File: src/rtl/ghost_nav_if.sv
// ghost_nav_if: control and position bundle between a ghost motion controller and its environment.
//   master: drives enable/respawn/mode/target/blocked, observes x/y/direction/step/stuck
//   slave : the controller side
interface ghost_nav_if #(
   parameter int X_W = 10,
   parameter int Y_W = 9
) ();
   logic           enable;
   logic           respawn;
   logic           mode;
   logic [X_W-1:0] target_x;
   logic [Y_W-1:0] target_y;
   logic           blocked;
   logic [X_W-1:0] x;
   logic [Y_W-1:0] y;
   logic [1:0]     direction;
   logic           step;
   logic           stuck;
   modport master (
      output enable, respawn, mode, target_x, target_y, blocked,
      input  x, y, direction, step, stuck
   );
   modport slave (
      input  enable, respawn, mode, target_x, target_y, blocked,
      output x, y, direction, step, stuck
   );
endinterface

File: src/rtl/ghost_nav_ctrl.sv
// ghost_nav_ctrl: one ghost's position/heading, stepping on a tick and re-steering when blocked.
//   clk_i  : system clock
//   rst_ni : asynchronous active-low reset
//   nav    : ghost_nav_if.slave (enable, respawn, mode, target_x/y, blocked in;
//            x, y, direction, step, stuck out)
module ghost_nav_ctrl #(
   parameter int          X_W         = 10,
   parameter int          Y_W         = 9,
   parameter int          START_X     = 200,
   parameter int          START_Y     = 146,
   parameter int          X_MAX       = 639,
   parameter int          Y_MAX       = 479,
   parameter int          STEP_PERIOD = 131072,
   parameter int          SETTLE_CYC  = 2,
   parameter logic [15:0] LFSR_SEED   = 16'hACE1
) (
   input logic        clk_i,
   input logic        rst_ni,
   ghost_nav_if.slave nav
);
   localparam logic [2:0] S_IDLE   = 3'd0;
   localparam logic [2:0] S_MOVE   = 3'd1;
   localparam logic [2:0] S_TURN   = 3'd2;
   localparam logic [2:0] S_SETTLE = 3'd3;
   localparam logic [2:0] S_HOLD   = 3'd4;
   localparam int CW  = (STEP_PERIOD > 2) ? $clog2(STEP_PERIOD) : 1;
   localparam int SW  = $clog2(SETTLE_CYC + 1);
   localparam int D_W = ((X_W > Y_W) ? X_W : Y_W) + 1;

   logic [2:0]            state_q, state_d;
   logic [X_W-1:0]        x_q, x_d, nx;
   logic [Y_W-1:0]        y_q, y_d, ny;
   logic [1:0]            dir_q, dir_d, first_q, first_d, first_c, chase_dir;
   logic [2:0]            retry_q, retry_d;
   logic [CW-1:0]         cnt_q, cnt_d;
   logic [SW-1:0]         sc_q, sc_d;
   logic [15:0]           lfsr_q, lfsr_d;
   logic                  step_q, step_d, stuck_q, stuck_d, tick, can_move;
   logic signed [D_W-1:0] dx, dy;
   logic [D_W-1:0]        adx, ady;

   // Steering: chase picks the axis with the larger distance (ties to x); retries rotate
   // from the first candidate so all four headings are tried before giving up.
   always_comb begin
      dx        = D_W'(nav.target_x) - D_W'(x_q);
      dy        = D_W'(nav.target_y) - D_W'(y_q);
      adx       = dx[D_W-1] ? -dx : dx;
      ady       = dy[D_W-1] ? -dy : dy;
      chase_dir = (dx == 0 && dy == 0) ? dir_q :
                  (adx >= ady) ? (dx[D_W-1] ? 2'b10 : 2'b11) :
                  (dy[D_W-1] ? 2'b00 : 2'b01);
      first_c   = (retry_q == 3'd0) ? (nav.mode ? chase_dir : lfsr_q[1:0]) : first_q;
   end

   // Horizontal moves wrap through the tunnel; vertical edges are walls.
   always_comb begin
      can_move = (dir_q == 2'b00) ? (y_q != '0) :
                 (dir_q == 2'b01) ? (y_q != Y_W'(Y_MAX)) : 1'b1;
      nx       = (dir_q == 2'b10) ? ((x_q == '0) ? X_W'(X_MAX) : x_q - X_W'(1)) :
                 (dir_q == 2'b11) ? ((x_q == X_W'(X_MAX)) ? '0 : x_q + X_W'(1)) : x_q;
      ny       = (dir_q == 2'b00) ? y_q - Y_W'(1) :
                 (dir_q == 2'b01) ? y_q + Y_W'(1) : y_q;
   end

   always_comb begin
      lfsr_d  = (lfsr_q == '0) ? LFSR_SEED :
                {lfsr_q[14:0], lfsr_q[15] ^ lfsr_q[13] ^ lfsr_q[12] ^ lfsr_q[10]};
      tick    = nav.enable && (cnt_q == CW'(STEP_PERIOD - 1));
      cnt_d   = tick ? '0 : nav.enable ? cnt_q + CW'(1) : cnt_q;
      state_d = state_q;
      x_d     = x_q;
      y_d     = y_q;
      dir_d   = dir_q;
      step_d  = 1'b0;
      stuck_d = stuck_q;
      retry_d = retry_q;
      first_d = first_q;
      sc_d    = sc_q;
      case (state_q)
         S_IDLE: if (nav.enable) state_d = S_MOVE;
         S_MOVE: begin
            if (!nav.enable) state_d = S_IDLE;
            else if (tick && (nav.blocked || !can_move)) state_d = S_TURN;
            else if (tick) begin
               x_d     = nx;
               y_d     = ny;
               step_d  = 1'b1;
               retry_d = '0;
            end
         end
         S_TURN: begin
            if (retry_q == 3'd4) begin
               stuck_d = 1'b1;
               state_d = S_HOLD;
            end else begin
               first_d = first_c;
               dir_d   = first_c + retry_q[1:0];
               retry_d = retry_q + 3'd1;
               sc_d    = '0;
               state_d = S_SETTLE;
            end
         end
         S_SETTLE: begin
            if (sc_q == SW'(SETTLE_CYC - 1)) state_d = nav.blocked ? S_TURN : S_MOVE;
            else sc_d = sc_q + SW'(1);
         end
         S_HOLD: ;
         default: state_d = S_IDLE;
      endcase
      if (nav.respawn) begin
         state_d = S_IDLE;
         x_d     = X_W'(START_X);
         y_d     = Y_W'(START_Y);
         dir_d   = 2'b00;
         step_d  = 1'b0;
         stuck_d = 1'b0;
         retry_d = '0;
         sc_d    = '0;
         cnt_d   = '0;
      end
   end

   always_ff @(posedge clk_i or negedge rst_ni) begin
      if (!rst_ni) begin
         state_q <= S_IDLE;
         x_q     <= X_W'(START_X);
         y_q     <= Y_W'(START_Y);
         dir_q   <= 2'b00;
         step_q  <= 1'b0;
         stuck_q <= 1'b0;
         retry_q <= '0;
         first_q <= 2'b00;
         cnt_q   <= '0;
         sc_q    <= '0;
         lfsr_q  <= LFSR_SEED;
      end else begin
         state_q <= state_d;
         x_q     <= x_d;
         y_q     <= y_d;
         dir_q   <= dir_d;
         step_q  <= step_d;
         stuck_q <= stuck_d;
         retry_q <= retry_d;
         first_q <= first_d;
         cnt_q   <= cnt_d;
         sc_q    <= sc_d;
         lfsr_q  <= lfsr_d;
      end
   end

   assign nav.x         = x_q;
   assign nav.y         = y_q;
   assign nav.direction = dir_q;
   assign nav.step      = step_q;
   assign nav.stuck     = stuck_q;
endmodule

File: src/flat_wrapper.sv
// flat-port wrapper written by rule: the top's interface ports become plain ports
module ghost_nav_ctrl_flat 
#(
   parameter int          X_W         = 10,
   parameter int          Y_W         = 9,
   parameter int          START_X     = 200,
   parameter int          START_Y     = 146,
   parameter int          X_MAX       = 639,
   parameter int          Y_MAX       = 479,
   parameter int          STEP_PERIOD = 131072,
   parameter int          SETTLE_CYC  = 2,
   parameter logic [15:0] LFSR_SEED   = 16'hACE1
)
  (clk_i, rst_ni, nav_enable, nav_respawn, nav_mode, nav_target_x, nav_target_y, nav_blocked, nav_x, nav_y, nav_direction, nav_step, nav_stuck);
  ghost_nav_if #(.X_W(X_W), .Y_W(Y_W)) nav_i ();
  input logic clk_i;
  input logic rst_ni;
  input wire logic [$bits(nav_i.enable)-1:0] nav_enable;
  input wire logic [$bits(nav_i.respawn)-1:0] nav_respawn;
  input wire logic [$bits(nav_i.mode)-1:0] nav_mode;
  input wire logic [$bits(nav_i.target_x)-1:0] nav_target_x;
  input wire logic [$bits(nav_i.target_y)-1:0] nav_target_y;
  input wire logic [$bits(nav_i.blocked)-1:0] nav_blocked;
  output wire logic [$bits(nav_i.x)-1:0] nav_x;
  output wire logic [$bits(nav_i.y)-1:0] nav_y;
  output wire logic [$bits(nav_i.direction)-1:0] nav_direction;
  output wire logic [$bits(nav_i.step)-1:0] nav_step;
  output wire logic [$bits(nav_i.stuck)-1:0] nav_stuck;
  assign nav_i.enable = nav_enable;
  assign nav_i.respawn = nav_respawn;
  assign nav_i.mode = nav_mode;
  assign nav_i.target_x = nav_target_x;
  assign nav_i.target_y = nav_target_y;
  assign nav_i.blocked = nav_blocked;
  assign nav_x = nav_i.x;
  assign nav_y = nav_i.y;
  assign nav_direction = nav_i.direction;
  assign nav_step = nav_i.step;
  assign nav_stuck = nav_i.stuck;
  ghost_nav_ctrl #(.X_W(X_W), .Y_W(Y_W), .START_X(START_X), .START_Y(START_Y), .X_MAX(X_MAX), .Y_MAX(Y_MAX), .STEP_PERIOD(STEP_PERIOD), .SETTLE_CYC(SETTLE_CYC), .LFSR_SEED(LFSR_SEED)) u_core (.clk_i(clk_i), .rst_ni(rst_ni), .nav(nav_i));
endmodule
File: config.mk
export PLATFORM = ihp-sg13g2
export DESIGN_NAME = ghost_nav_ctrl_flat
export DESIGN_NICKNAME = d
export VERILOG_FILES = /design/src/rtl/ghost_nav_if.sv /design/src/rtl/ghost_nav_ctrl.sv /design/src/flat_wrapper.sv
export SDC_FILE = /design/constraint.sdc
export NUM_CORES = 1
export LEC_CHECK = 0
export BUFFER_PORTS_ARGS = -buffer_cell sg13g2_buf_2
export CORE_MARGIN = 25
export CORE_UTILIZATION = 45
export CTS_CLUSTER_SIZE = 7
export DETAILED_ROUTE_END_ITERATION = 16
export PLACE_DENSITY_LB_ADDON = 0.12
export SETUP_SLACK_MARGIN = 0.1
export SYNTH_ARGS = -nofsm -noshare
export SYNTH_HDL_FRONTEND = slang
export SYNTH_SLANG_ARGS = --single-unit
File: constraint.sdc
create_clock -name clk_i -period 5.21 [get_ports clk_i]
set_clock_uncertainty 0.15 [all_clocks]
set_input_delay 0.521 -clock clk_i [delete_from_list [all_inputs] [get_ports clk_i]]
set_output_delay 0.521 -clock clk_i [all_outputs]
set_load 0.01 [all_outputs]
=== Word level (Yosys, flattened, before mapping) ===
Index checks and enable logic that the tools add are counted.

* Input bits: 25
* Register bits after elaboration: 66
* Output and inout bits: 23

* Reduce and logical (&&, ||, !) cells: 31
* Order comparisons: 1
* $add $sub $neg: 12
* Bitwise operators: 4
* Equality and inequality tests: 23
* Multiplexer cells: 59

{| class="wikitable"
|+ Operators with widths
! cell !! count
|-
| 2-to-1 mux 10 bit || 9
|-
| zero test 32 bit || 2
|-
| 2-to-1 mux 9 bit || 7
|-
| 2-to-1 mux 17 bit || 3
|-
| 2-to-1 mux 3 bit || 11
|-
| 2-to-1 mux 11 bit || 2
|-
| 2-to-1 mux 2 bit || 11
|-
| negation 11 bit || 2
|-
| adder 17 x 1 -> 17 bit, second input constant || 1
|-
| == test 17 bit, second input constant || 1
|-
| zero test 16 bit || 1
|-
| 2-to-1 mux 16 bit || 1
|-
| inequality test 3 bit, second input constant || 5
|-
| one-hot mux 3 bit (5 select lines) || 1
|-
| AND reduction 5 bit || 3
|-
| nonzero test 3 bit || 5
|-
| 2-to-1 mux 1 bit || 12
|-
| greater-or-equal comparator 11 bit || 1
|-
| subtractor 10 x 10 -> 11 bit || 1
|-
| adder 10 x 1 -> 10 bit, second input constant || 1
|-
| == test 10 bit, second input constant || 1
|-
| zero test 10 bit || 1
|-
| nonzero test 2 bit || 5
|-
| subtractor 10 x 1 -> 10 bit, second input constant || 1
|-
| 28 further kinds || 42
|}

=== Depth between registers and ports, before layout ===
Gate-level depths: netlist of run 1.

* Depth in word-level cells: 12
* Mapped depth: 19
* Mapped depth without buffers: 14

=== Least setup slack after synthesis of run 1 ===
No wires, ideal clock.

* Path type: input -> register
* Start: input nav_target_x[1]
* End: register u_core.dir_q[0] (netlist: u_core.nav.direction[0])
* Arrival time: 2.476 ns
* Library setup time: 0.127 ns
* Cell stages on the path: 16
* Buffers on the path: 2
* Setup slack: 2.457 ns
* Cells stage by stage: nand2b_2 > a221oi_1 > o21ai_1 > buf_4 > a221oi_1 > nor2_2 > mux2_1 > mux4_1 > a221oi_1 > o21ai_1 > a21oi_1 > mux2_1 > and3_1 > buf_8 > xor2_1 > o21ai_1

* Longest elaborated chain between the ends: 12
* Elaborated cells on any way between the ends: 15
* Classes of those cells: add/sub: 3; order compare: 1; mux: 9; reduce/logical: 2

{| class="wikitable"
|+ Ends and longest elaborated chain
! element !! line !! text
|-
| start, declared || flat_wrapper.sv:21 || <nowiki>input wire logic [$bits(nav_i.target_x)-1:0] nav_target_x;</nowiki>
|-
| subtractor 10 x 10 -> 11 bit * || ghost_nav_ctrl.sv:45 || <nowiki>dx = D_W'(nav.target_x) - D_W'(x_q);</nowiki>
|-
| negation 11 bit || ghost_nav_ctrl.sv:47 || <nowiki>adx = dx[D_W-1] ? -dx : dx;</nowiki>
|-
| 2-to-1 mux 11 bit || ghost_nav_ctrl.sv:47 ||
|-
| greater-or-equal comparator 11 bit || ghost_nav_ctrl.sv:50 || <nowiki>(adx >= ady) ? (dx[D_W-1] ? 2'b10 : 2'b11) :</nowiki>
|-
| 2-to-1 mux 2 bit || ghost_nav_ctrl.sv:50 ||
|-
| 2-to-1 mux 2 bit * || ghost_nav_ctrl.sv:49 || <nowiki>chase_dir = (dx == 0 && dy == 0) ? dir_q :</nowiki>
|-
| 2-to-1 mux 2 bit * (2 in series) || ghost_nav_ctrl.sv:52 || <nowiki>first_c = (retry_q == 3'd0) ? (nav.mode ? chase_dir : lfsr_q[1:0]) : first_q;</nowiki>
|-
| adder 2 bit * || ghost_nav_ctrl.sv:97 || <nowiki>dir_d = first_c + retry_q[1:0];</nowiki>
|-
| 2-to-1 mux 2 bit * || ghost_nav_ctrl.sv:92 || <nowiki>if (retry_q == 3'd4) begin</nowiki>
|-
| 2-to-1 mux 2 bit * || ghost_nav_ctrl.sv:79 || <nowiki>case (state_q)</nowiki>
|-
| 2-to-1 mux 2 bit * || ghost_nav_ctrl.sv:110 || <nowiki>if (nav.respawn) begin</nowiki>
|-
| end signal, assigned || ghost_nav_ctrl.sv:140 || <nowiki>dir_q <= dir_d;</nowiki>
|-
| end, declared || ghost_nav_ctrl.sv:33 || <nowiki>logic [1:0] dir_q, dir_d, first_q, first_d, first_c, chase_dir;</nowiki>
|}

Mark *: on every way between the ends. The rest lies on a longest branch, timed or not. The select of a mux whose other input is x is not followed.
A chain may end at the register's enable or synchronous reset.

=== Final worst setup path of run 1 ===
* Start: input nav_target_x[0]
* End: register u_core.dir_q[0] (netlist: u_core.nav.direction[0])

The elaborated chain is that of the path after synthesis.

==> flow_summary.json, run 1 <==
{
  "p_per_area_nw_per_um2": 152,
  "wl_metal2_um": 11100,
  "area_delta_synth_final_pct": 9.37,
  "max-clock-path-buffers": 2,
  "antenna_found_initial": 0,
  "setup_tns_ns": 0,
  "critical-path-slowest-cell": "a221oi_1",
  "crit_type": "input port to flop",
  "clk-insertion-delay-late_ns": 0.30,
  "clkSlewWorstSetupHoldPaths_ns": 0.03,
  "synthCells": 756,
  "rsz0062_at_grt": "false",
  "stdcell_count": 819,
  "yosys_warnings": 1,
  "violations": "max-fanout violations",
  "grt_overflow": 0,
  "ys_ff_latch": 66,
  "drt-total-wl_um": 19900,
  "leakagePower_nw": 732,
  "synth_cell_types": 40,
  "place.gp.congestion": 0.492,
  "p_comb_share_pct": 17.3,
  "cts-root-buf": "buf_8",
  "critPathCaptureType": "flop",
  "intPower_mw": 1.29,
  "start_util_pct": 45.9,
  "required_ns": 5.23,
  "worst_path_most_repeated_cell": "o21ai_1",
  "fin_area_um2": 11000,
  "place_area_um2": 10200,
  "yosysSeqAreaShare_pct": 32.1,
  "grt_max_degree": 17,
  "p_seq_share_pct": 43.7,
  "core_area_um2": 21900,
  "min_path_type": "flop to flop",
  "wl_metal3_um": 8230,
  "power_frac_clock_pct": 39.0,
  "r2r-start": "u_core.nav.x[2]",
  "max_stage_delay_ns": 0.25,
  "grt_pass1_wl_um": 31500,
  "finalHoldViolCount": 0,
  "p_sw_mw": 0.379,
  "syn_area_um2": 10100,
  "setup_violations": 0,
  "grt_pass1_vias": 5112,
  "drive_above_1_share_pct": 9.52,
  "dp.cells": 788,
  "min_period_ns": 2.87,
  "ant_nets": 0,
  "fin_ws_ns": 2.34,
  "syn_nets": 781,
  "tightest_slew_ns": 0.432,
  "drv_fanout": 1,
  "min_from": "u_core.lfsr_q[3]",
  "drtIter0Drc": 362,
  "drtPass1Iterations": 4,
  "avgViaCountPerCell": 6.35,
  "switching_share_pct": 22.7,
  "period_share_pct": 55.1,
  "synthFlopType": "dfrbpq_1",
  "h-tree-depth": 4,
  "post-cts-setup-buffer-count": 0,
  "fp.dieH_um": 200,
  "grt_usage_pct": 6.71,
  "fmax_mhz": 348,
  "numCtsBuffers": 17,
  "cts_resized": 0,
  "n_antenna_cell": 0,
  "rows": 39,
  "path_max_fanout": 7,
  "crit_chain": "buf_2 > nand2b_1 > a221oi_1 > o21ai_1 > a221oi_1 > nand3b_1 > and4_1 > xnor2_1 > nand3_1 > o21ai_1 > or3_1 > mux2_1 > and3_1 > xor2_1 > o21ai_1",
  "post_drt_wl_per_cell_um": 24.3,
  "cts_tree": "built",
  "most-common-layout-cells": "103 x nor2_1, 66 x dfrbpq_1, 58 x nand2_1",
  "dpl.hpwl_um": 16000,
  "drc": 0,
  "p_total_mw": 1.67,
  "cp.arrival_ns": 2.90,
  "boundaryPins": 48,
  "dieArea_um2": 39800,
  "relSlewSlack_pct": 82.8,
  "irDropWorstVdd_mv": 2.45,
  "num_vias": 5202,
  "cap_violations": 0,
  "avgSynthCellArea_um2": 13.3,
  "fin_nets": 832,
  "wl_metal4_um": 528,
  "drv_slew": 0,
  "status": "finished with violations",
  "postCtsHoldBufs": 0,
  "final_common_cell": "nor2_1",
  "pre_cts_ws_ns": 2.05,
  "tap_cells": 0,
  "portBuffers": 47,
  "clock-sinks": 66,
  "critPathLaunchType": "input port",
  "crit_start": "nav_target_x[0]",
  "die_x_um": 200
}
-- stage by stage --
| step | util (%) | hold WS (ns) |
|---|---|---|
| final | 50.2 | 0.0557 |
| after global routing | 50.2 | 0.0657 |
| after CTS | 50.2 | 0.0560 |
| after detailed placement | 46.5 | 0.0507 |
| after global placement | 46.5 | 0.0483 |
| after floorplan | - | 0.0437 |
-- registers in the layout (all words and copies together) (netlist names) --
register	count
u_core.cnt_q	17
u_core.nav.direction	2
u_core.sc_q	2
u_core.retry_q	3
u_core.nav.step	1
u_core.nav.stuck	1
u_core.lfsr_q	16
u_core.state_q	3
u_core.nav.x	10
u_core.nav.y	9
u_core.first_q	2
-- critical path, delay by kind of cell --
| kind | cells | cell delay, ns |
|---|---|---|
| mux | 1 | 0.10 |
| xor+xnor | 2 | 0.33 |
| simple gates | 6 | 0.87 |
| buf+inv | 1 | 0.08 |
| compound gates | 5 | 1.00 |
-- layer usage --
metal	global-route usage (%)	vias to the layer above	part of all wire (%)
Metal1	-	2756	-
Metal2	17.9	2340	56
Metal3	9.87	106	41
Metal4	0	0	2.7
Metal5	0	-	0
-- cells in the mapped netlist, types with 2 or more instances --
master | n | area share, %
buf_2 | 8 | 0.72
or3_1 | 4 | 0.50
nand3b_1 | 8 | 1.0
buf_1 | 29 | 2.1
a22oi_1 | 18 | 1.9
inv_2 | 3 | 0.22
or2_1 | 7 | 0.63
and4_1 | 9 | 1.3
or4_1 | 5 | 0.72
nor2_1 | 103 | 7.4
and2_1 | 13 | 1.2
xnor2_1 | 55 | 7.9
a21oi_1 | 43 | 3.9
nand2b_1 | 24 | 2.2
nor2b_1 | 20 | 1.8
a221oi_1 | 13 | 1.9
buf_8 | 5 | 1.2
nor3_1 | 40 | 3.6
dfrbpq_1 | 66 | 32
or2_2 | 2 | 0.22
nand4_1 | 20 | 2.2
and3_1 | 6 | 0.76
mux2_1 | 8 | 1.4
nand2b_2 | 2 | 0.29
nor4_1 | 9 | 0.97
nand2_1 | 58 | 4.2
a21o_1 | 16 | 2.0
buf_4 | 9 | 1.3
o21ai_1 | 47 | 4.2
nor2_2 | 2 | 0.22
xor2_1 | 21 | 3.0
nand3_1 | 35 | 3.2
inv_1 | 41 | 2.2
-- power groups by stage --
stage,registers (mW),logic (mW),clock network [mW]
after floorplan,0.728,0.237,0
after global placement,0.735,0.281,0
after detailed placement,0.735,0.285,0
after CTS,0.730,0.287,0.662
after global routing,0.732,0.322,0.685
final,0.730,0.288,0.652
-- final cells by class --
class,instances,area [um^2]
fill,1317,10900
multi-input combinational,594,6020
sequential,66,3230
clock buffer,17,749
timing repair buffer,84,695
inverter,44,245
clock inverter,14,76.2
-- cells by family after synthesis --
logic type | synth area share [%]
buf+inv | 8.16
simple gates | 32.9
compound gates | 14.1
flops | 32.1
mux | 1.82
xor+xnor | 11.0
-- path summary, 6_finish.rpt --
kind                                                end  slack, ns  cells after the start
worst max-delay path            u_core.nav.direction[0]       2.34                     15
min in group asynchronous              u_core.lfsr_q[3]       0.29                      1
worst max register to register  u_core.nav.direction[0]       2.34                     14
max in group asynchronous               u_core.nav.x[9]       3.86                      4
worst min-delay path                   u_core.lfsr_q[4]       0.06                      0
worst min register to register         u_core.lfsr_q[4]       0.06                      0
(Power assumes the default switching activity.)
==> run 2, diff against run 1 <==
--- a/config.mk
+++ b/config.mk
@@ -5,6 +5,7 @@
 export SDC_FILE = /design/constraint.sdc
 export NUM_CORES = 1
 export LEC_CHECK = 0
+export ABC_AREA = 1
 export BUFFER_PORTS_ARGS = -buffer_cell sg13g2_buf_2
 export CORE_MARGIN = 25
 export CORE_UTILIZATION = 45
==> constraint.sdc (replaced) <==
create_clock -name clk_i -period 2.4 [get_ports clk_i]
set_clock_uncertainty 0.15 [all_clocks]
set_input_delay 0.24 -clock clk_i [delete_from_list [all_inputs] [get_ports clk_i]]
set_output_delay 0.24 -clock clk_i [all_outputs]
set_load 0.01 [all_outputs]
==> run 2 against run 1 <==
  * The flow finishes with violations (max-fanout violations, negative setup slack)
  * Synthesized cell count decreased by 11%
  * Flip-flop and latch count stayed put
  * Core utilization up 13 points
  * Via count rose by 3.1%
  * Largest power group unchanged
  * Worst hold slack lost 0.019 ns
  * Critical path depth up 16
  * Sequential share of layout area is 2.1 points lower
  * Count of clock-buffer cells in the layout unchanged
  * Global-route usage increased by 0.86 points
  * Synthesized area decreased by 13%
  * Sequential power increased by 120%
  * Non-clock buffer count is 211 higher
==> flow_summary.json, run 2 <==
{
  "antenna_found_initial": 0,
  "rows": 36,
  "core_area_um2": 18900,
  "post_drt_wl_per_cell_um": 20.8,
  "ant_nets": 0,
  "p_per_area_nw_per_um2": 342,
  "clkSlewWorstSetupHoldPaths_ns": 0.03,
  "leakagePower_nw": 514,
  "h-tree-depth": 4,
  "crit_type": "flop to flop",
  "min_path_type": "input port to flop",
  "stdcell_count": 979,
  "multi_input_area_um2": 4880,
  "avgViaCountPerCell": 5.48,
  "avgSynthCellArea_um2": 12.9,
  "postCtsHoldBufs": 0,
  "cp.arrival_ns": 2.74,
  "portBuffers": 47,
  "grt_pass1_vias": 5230,
  "syn_nets": 699,
  "synth_cell_types": 33,
  "cts-root-buf": "buf_8",
  "status": "finished with violations",
  "grt_overflow": 0,
  "start_util_pct": 46.2,
  "wl_metal2_um": 11500,
  "fp.dieH_um": 189,
  "syn_area_um2": 8720,
  "drv_fanout": 1,
  "fin_nets": 992,
  "fillerInstances": 1005,
  "tightest_slew_ns": 0.290,
  "largest-register": "u_core.cnt_q",
  "critPathLaunchType": "flop",
  "cts_tree": "built",
  "n_antenna_cell": 0,
  "yosys.area.top_type": "dfrbpq_1",
  "drive_above_1_share_pct": 24.6,
  "path_max_fanout": 3,
  "reg2regPathDepth": 31,
  "num_vias": 5361,
  "max-clock-path-buffers": 2,
  "wl_metal4_um": 1300,
  "boundaryPins": 48,
  "required_ns": 2.42,
  "dpl.hpwl_um": 13500,
  "pre_cts_ws_ns": -0.188,
  "ys_ff_latch": 66,
  "grt_max_degree": 17,
  "violations": "max-fanout violations, negative setup slack",
  "ys_top_cells_by_count": "94 x nand2_1, 80 x inv_1, 73 x nor2_1",
  "most-common-layout-cells": "204 x buf_1, 89 x inv_1, 85 x buf_2",
  "drv_slew": 0,
  "min_period_ns": 2.73,
  "yosysSeqAreaShare_pct": 37.1,
  "place.gp.congestion": 0.520,
  "rsz0062_at_grt": "true",
  "grt_usage_pct": 7.57,
  "highest_layer": "Metal5",
  "regArea_um2": 3240,
  "irDropWorstVdd_mv": 8.73,
  "final_common_cell": "buf_1",
  "dieArea_um2": 35800,
  "critPathCaptureType": "flop",
  "clk-insertion-delay-late_ns": 0.29,
  "critical-path-slowest-cell": "dfrbpq_1",
  "wl_metal3_um": 7430,
  "largest_register_ffs": 17,
  "synthCells": 674,
  "synthFlopType": "dfrbpq_1",
  "holdPathStages": 2,
  "cap_violations": 0,
  "setup_tns_ns": -4.37,
  "drc": 0,
  "yosys_warnings": 1,
  "synth_area_leaders": "dfrbpq_1 37%, nand2_1 7.8%, xnor2_1 7.3%",
  "worst_path_most_repeated_cell": "buf_1",
  "numCtsBuffers": 17,
  "drtIter0Drc": 443,
  "area_delta_synth_final_pct": 36.5,
  "relSlewSlack_pct": 88.4,
  "die_x_um": 189,
  "period_share_pct": 114,
  "dp.cells": 810,
  "fin_ws_ns": -0.328,
  "drtPass1Iterations": 4,
  "finalHoldViolCount": 0,
  "max_stage_delay_ns": 0.17,
  "tap_cells": 0,
  "grt_pass1_wl_um": 32300,
  "yosysMostFrequentCell": "nand2_1",
  "drt-total-wl_um": 20300,
  "fmax_mhz": 367,
  "clock-sinks": 66,
  "setup_violations": 34,
  "synth_top_cell_area_share_pct": 37.1
}
-- run 2: per-layer routing --
| layer | track usage [%] | vias to the layer above |
|---|---|---|
| Metal3 | 10.3 | 219 |
| Metal4 | 0.507 | 5 |
| Metal2 | 20.8 | 2359 |
| Metal5 | 0 | - |
| Metal1 | - | 2778 |
-- run 2: area by class of cell --
type | count | area share (%)
sequential | 66 | 27.2
inverter | 95 | 4.86
multi-input combinational | 492 | 41.0
clock inverter | 14 | 0.640
timing repair buffer | 295 | 20.0
clock buffer | 17 | 6.29
-- run 2: kinds of logic after synthesis --
group | after synthesis | share of synthesized area (%)
compound gates | 87 | 9.32
xor+xnor | 64 | 10.7
flops | 66 | 37.1
buf+inv | 116 | 8.78
simple gates | 341 | 34.2
-- run 2: path summary, 6_finish.rpt --
check,start,slack [ns],end
worst max-delay path,u_core.cnt_q[2],-0.33,u_core.cnt_q[8]
worst min-delay path,nav_respawn,0.04,u_core.cnt_q[6]
worst max register to register,u_core.cnt_q[2],-0.33,u_core.cnt_q[8]
worst min register to register,u_core.lfsr_q[2],0.06,u_core.lfsr_q[3]
max in group asynchronous,rst_ni,1.43,u_core.nav.x[1]
min in group asynchronous,rst_ni,0.05,u_core.cnt_q[16]
-- run 2: what timing repair did --
item	in CTS	in global routing
setup buffers	128	10
gates resized for setup	19	71
endpoints found under the setup margin	23	40
pin swaps	25	26
-- run 2: where the power goes --
part	switching, mW	internal [mW]	total (mW)
combinational	0.587	0.441	1.03
clock	0.417	1.01	1.43
sequential	0.0473	1.56	1.61
total	1.05	3.02	4.07
-- run 2: through the flow --
| stage | utilization, % | hold WS [ns] | area [um^2] | power (mW) |
|---|---|---|---|---|
| after floorplan | - | 0.0435 | 8720 | 2.35 |
| after global placement | 51.7 | 0.0538 | 9770 | 2.58 |
| after detailed placement | 51.7 | 0.0574 | 9770 | 2.60 |
| after CTS | 61.4 | 0.000966 | 11600 | 4.05 |
| after global routing | 63.1 | 0.0266 | 11900 | 4.26 |
| final | 63.1 | 0.0365 | 11900 | 4.07 |
-- run 2: worst max-delay path, delay by kind of cell (launching register included) --
kind	cells	cell delay, ns
flip-flops	1	0.17
AND/OR/NAND/NOR	7	0.60
buffers and inverters	22	1.51
AO/OA/AOI/OAI	2	0.16
==> run 3, diff against run 2 <==
--- a/config.mk
+++ b/config.mk
@@ -11,7 +11,9 @@
 export CORE_UTILIZATION = 45
 export CTS_CLUSTER_SIZE = 7
 export DETAILED_ROUTE_END_ITERATION = 16
+export GPL_ROUTABILITY_DRIVEN = 0
 export PLACE_DENSITY_LB_ADDON = 0.12
+export RECOVER_POWER = 50
 export SETUP_SLACK_MARGIN = 0.1
 export SYNTH_ARGS = -nofsm -noshare
 export SYNTH_HDL_FRONTEND = slang
==> run 3 against run 2 <==
  * The flow still finishes with violations (max-fanout violations, negative setup slack)
  * Non-clock buffer count is the same
  * Final cell count is the same
  * Clock power hardly changed
  * Critical path type unchanged
==> flow_summary.json, run 3 (synthesis results as in run 2) <==
{
  "status": "finished with violations",
  "violations": "max-fanout violations, negative setup slack",
  "p_per_area_nw_per_um2": 342,
  "tap_cells": 0,
  "rrSetupSlack_ns": -0.33,
  "holdPathStages": 2,
  "dp.cells": 810,
  "r2r-start": "u_core.cnt_q[2]",
  "pre_cts_ws_ns": -0.188,
  "grt_overflow": 0,
  "drtIter0Drc": 443,
  "core_area_um2": 18900,
  "finalHoldViolCount": 0,
  "h-tree-depth": 4,
  "numCtsBuffers": 17,
  "tightest_slew_ns": 0.289,
  "worst_path_most_repeated_cell": "buf_1",
  "n_antenna_cell": 0,
  "fin_nets": 992,
  "fin_ws_ns": -0.328,
  "setup_tns_ns": -4.37,
  "drv_slew": 0,
  "cts-root-buf": "buf_8",
  "hold-path-endpoint": "u_core.cnt_q[6]",
  "p_sw_mw": 1.05,
  "max_stage_delay_ns": 0.17,
  "antenna_found_initial": 0,
  "largest-register": "u_core.cnt_q",
  "relSlewSlack_pct": 88.5,
  "fillerInstances": 1006,
  "num_vias": 5362,
  "setup_violations": 34,
  "dieArea_um2": 35800,
  "path_max_fanout": 3,
  "post_drt_wl_per_cell_um": 20.8,
  "cts_tree": "built",
  "drtPass1Iterations": 4,
  "start_util_pct": 46.2,
  "boundaryPins": 48,
  "switching_share_pct": 25.8,
  "min_from": "nav_respawn",
  "rows": 36,
  "final_common_cell": "buf_1",
  "leakagePower_nw": 513,
  "grt_pass1_vias": 5230,
  "grt_max_degree": 17,
  "required_ns": 2.42,
  "intPower_mw": 3.02,
  "die_x_um": 189,
  "most-common-layout-cells": "206 x buf_1, 89 x inv_1, 83 x buf_2",
  "fmax_mhz": 367,
  "p_seq_share_pct": 39.6,
  "min_period_ns": 2.73,
  "largest_register_ffs": 17,
  "stdcell_count": 979,
  "ant_nets": 0,
  "drc": 0,
  "power_frac_clock_pct": 35.1,
  "clock-sinks": 66,
  "rsz0062_at_grt": "true",
  "area_delta_synth_final_pct": 36.5,
  "critPathCaptureType": "flop",
  "max-clock-path-buffers": 2,
  "clkSlewWorstSetupHoldPaths_ns": 0.03,
  "crit_type": "flop to flop",
  "p_comb_share_pct": 25.3,
  "drv_fanout": 1,
  "drive_above_1_share_pct": 24.4,
  "period_share_pct": 114,
  "min_path_type": "input port to flop",
  "drt-total-wl_um": 20300,
  "grt_pass1_wl_um": 32300,
  "postCtsHoldBufs": 0,
  "cp.arrival_ns": 2.74,
  "dpl.hpwl_um": 13500,
  "reg2regPathDepth": 31,
  "irDropWorstVdd_mv": 8.73,
  "critPathLaunchType": "flop",
  "r2r_end": "u_core.cnt_q[8]",
  "clk-insertion-delay-late_ns": 0.29,
  "grt_usage_pct": 7.57,
  "avgViaCountPerCell": 5.48,
  "portBuffers": 47,
  "fp.dieH_um": 189,
  "critical-path-slowest-cell": "dfrbpq_1",
  "cap_violations": 0
}
[run 3: cell types whose count changed in the layout (fill, tap and decap cells not counted)]
cell | previous run | this run
buf_1 | 204 | 206
buf_2 | 85 | 83
[run 3: area by class of cell]
cell class              count  area (um^2)  share of cell area (%)
clock buffers              17          749                    6.30
flip-flops and latches     66         3240                    27.2
repair buffers            295         2380                    20.0
multi-input cells         492         4880                    41.0
clock inverters            14         76.2                   0.640
inverters                  95          579                    4.86
[run 3: metal layers]
layer	GRT usage (%)	vias up	wire, um	part of all wire [%]
Metal1	-	2778	-	-
Metal2	20.8	2360	11500	57
Metal3	10.3	219	7430	37
Metal4	0.507	5	1300	6.4
Metal5	0	-	52	0.26
[run 3: metrics by stage]
stage	util (%)	hold slack [ns]	area (um^2)	power [mW]
5_1_grt	63.0	0.0266	11900	4.26
6_report	63.0	0.0365	11900	4.07
3_5_place_dp	51.7	0.0574	9770	2.60
2_1_floorplan	-	0.0435	8720	2.35
4_1_cts	61.4	0.000966	11600	4.05
3_3_place_gp	51.7	0.0538	9770	2.58
[run 3: critical path, delay by kind of cell (launching register included)]
kind,cells,cell delay (ns)
buffers and inverters,22,1.51
flip-flops,1,0.17
AND/OR/NAND/NOR,7,0.60
AO/OA/AOI/OAI,2,0.16
[run 3: worst max-delay path by stage]
stage,start,endpoint,slack [ns]
3_3_place_gp,nav_target_y[1],u_core.nav.direction[1],-0.07
6_report,u_core.cnt_q[2],u_core.cnt_q[8],-0.33
4_1_cts,u_core.nav.x[1],u_core.nav.direction[1],-0.1
5_1_grt,u_core.cnt_q[2],u_core.cnt_q[8],-0.48
3_5_place_dp,nav_target_y[1],u_core.nav.direction[1],-0.19
2_1_floorplan,u_core.nav.y[0],u_core.nav.direction[1],0.005
[run 3: power groups by stage]
stage	registers, mW	clock network, mW	logic (mW)
3_5_place_dp	1.62	0	0.984
6_report	1.61	1.43	1.03
4_1_cts	1.61	1.44	1.00
3_3_place_gp	1.62	0	0.966
5_1_grt	1.62	1.49	1.15
2_1_floorplan	1.61	0	0.744
[run 3: timing repair]
item                       CTS  global route
gates resized for setup     19            71
setup buffers              128            10
pin swaps                   25            26
setup endpoints to repair   23            40
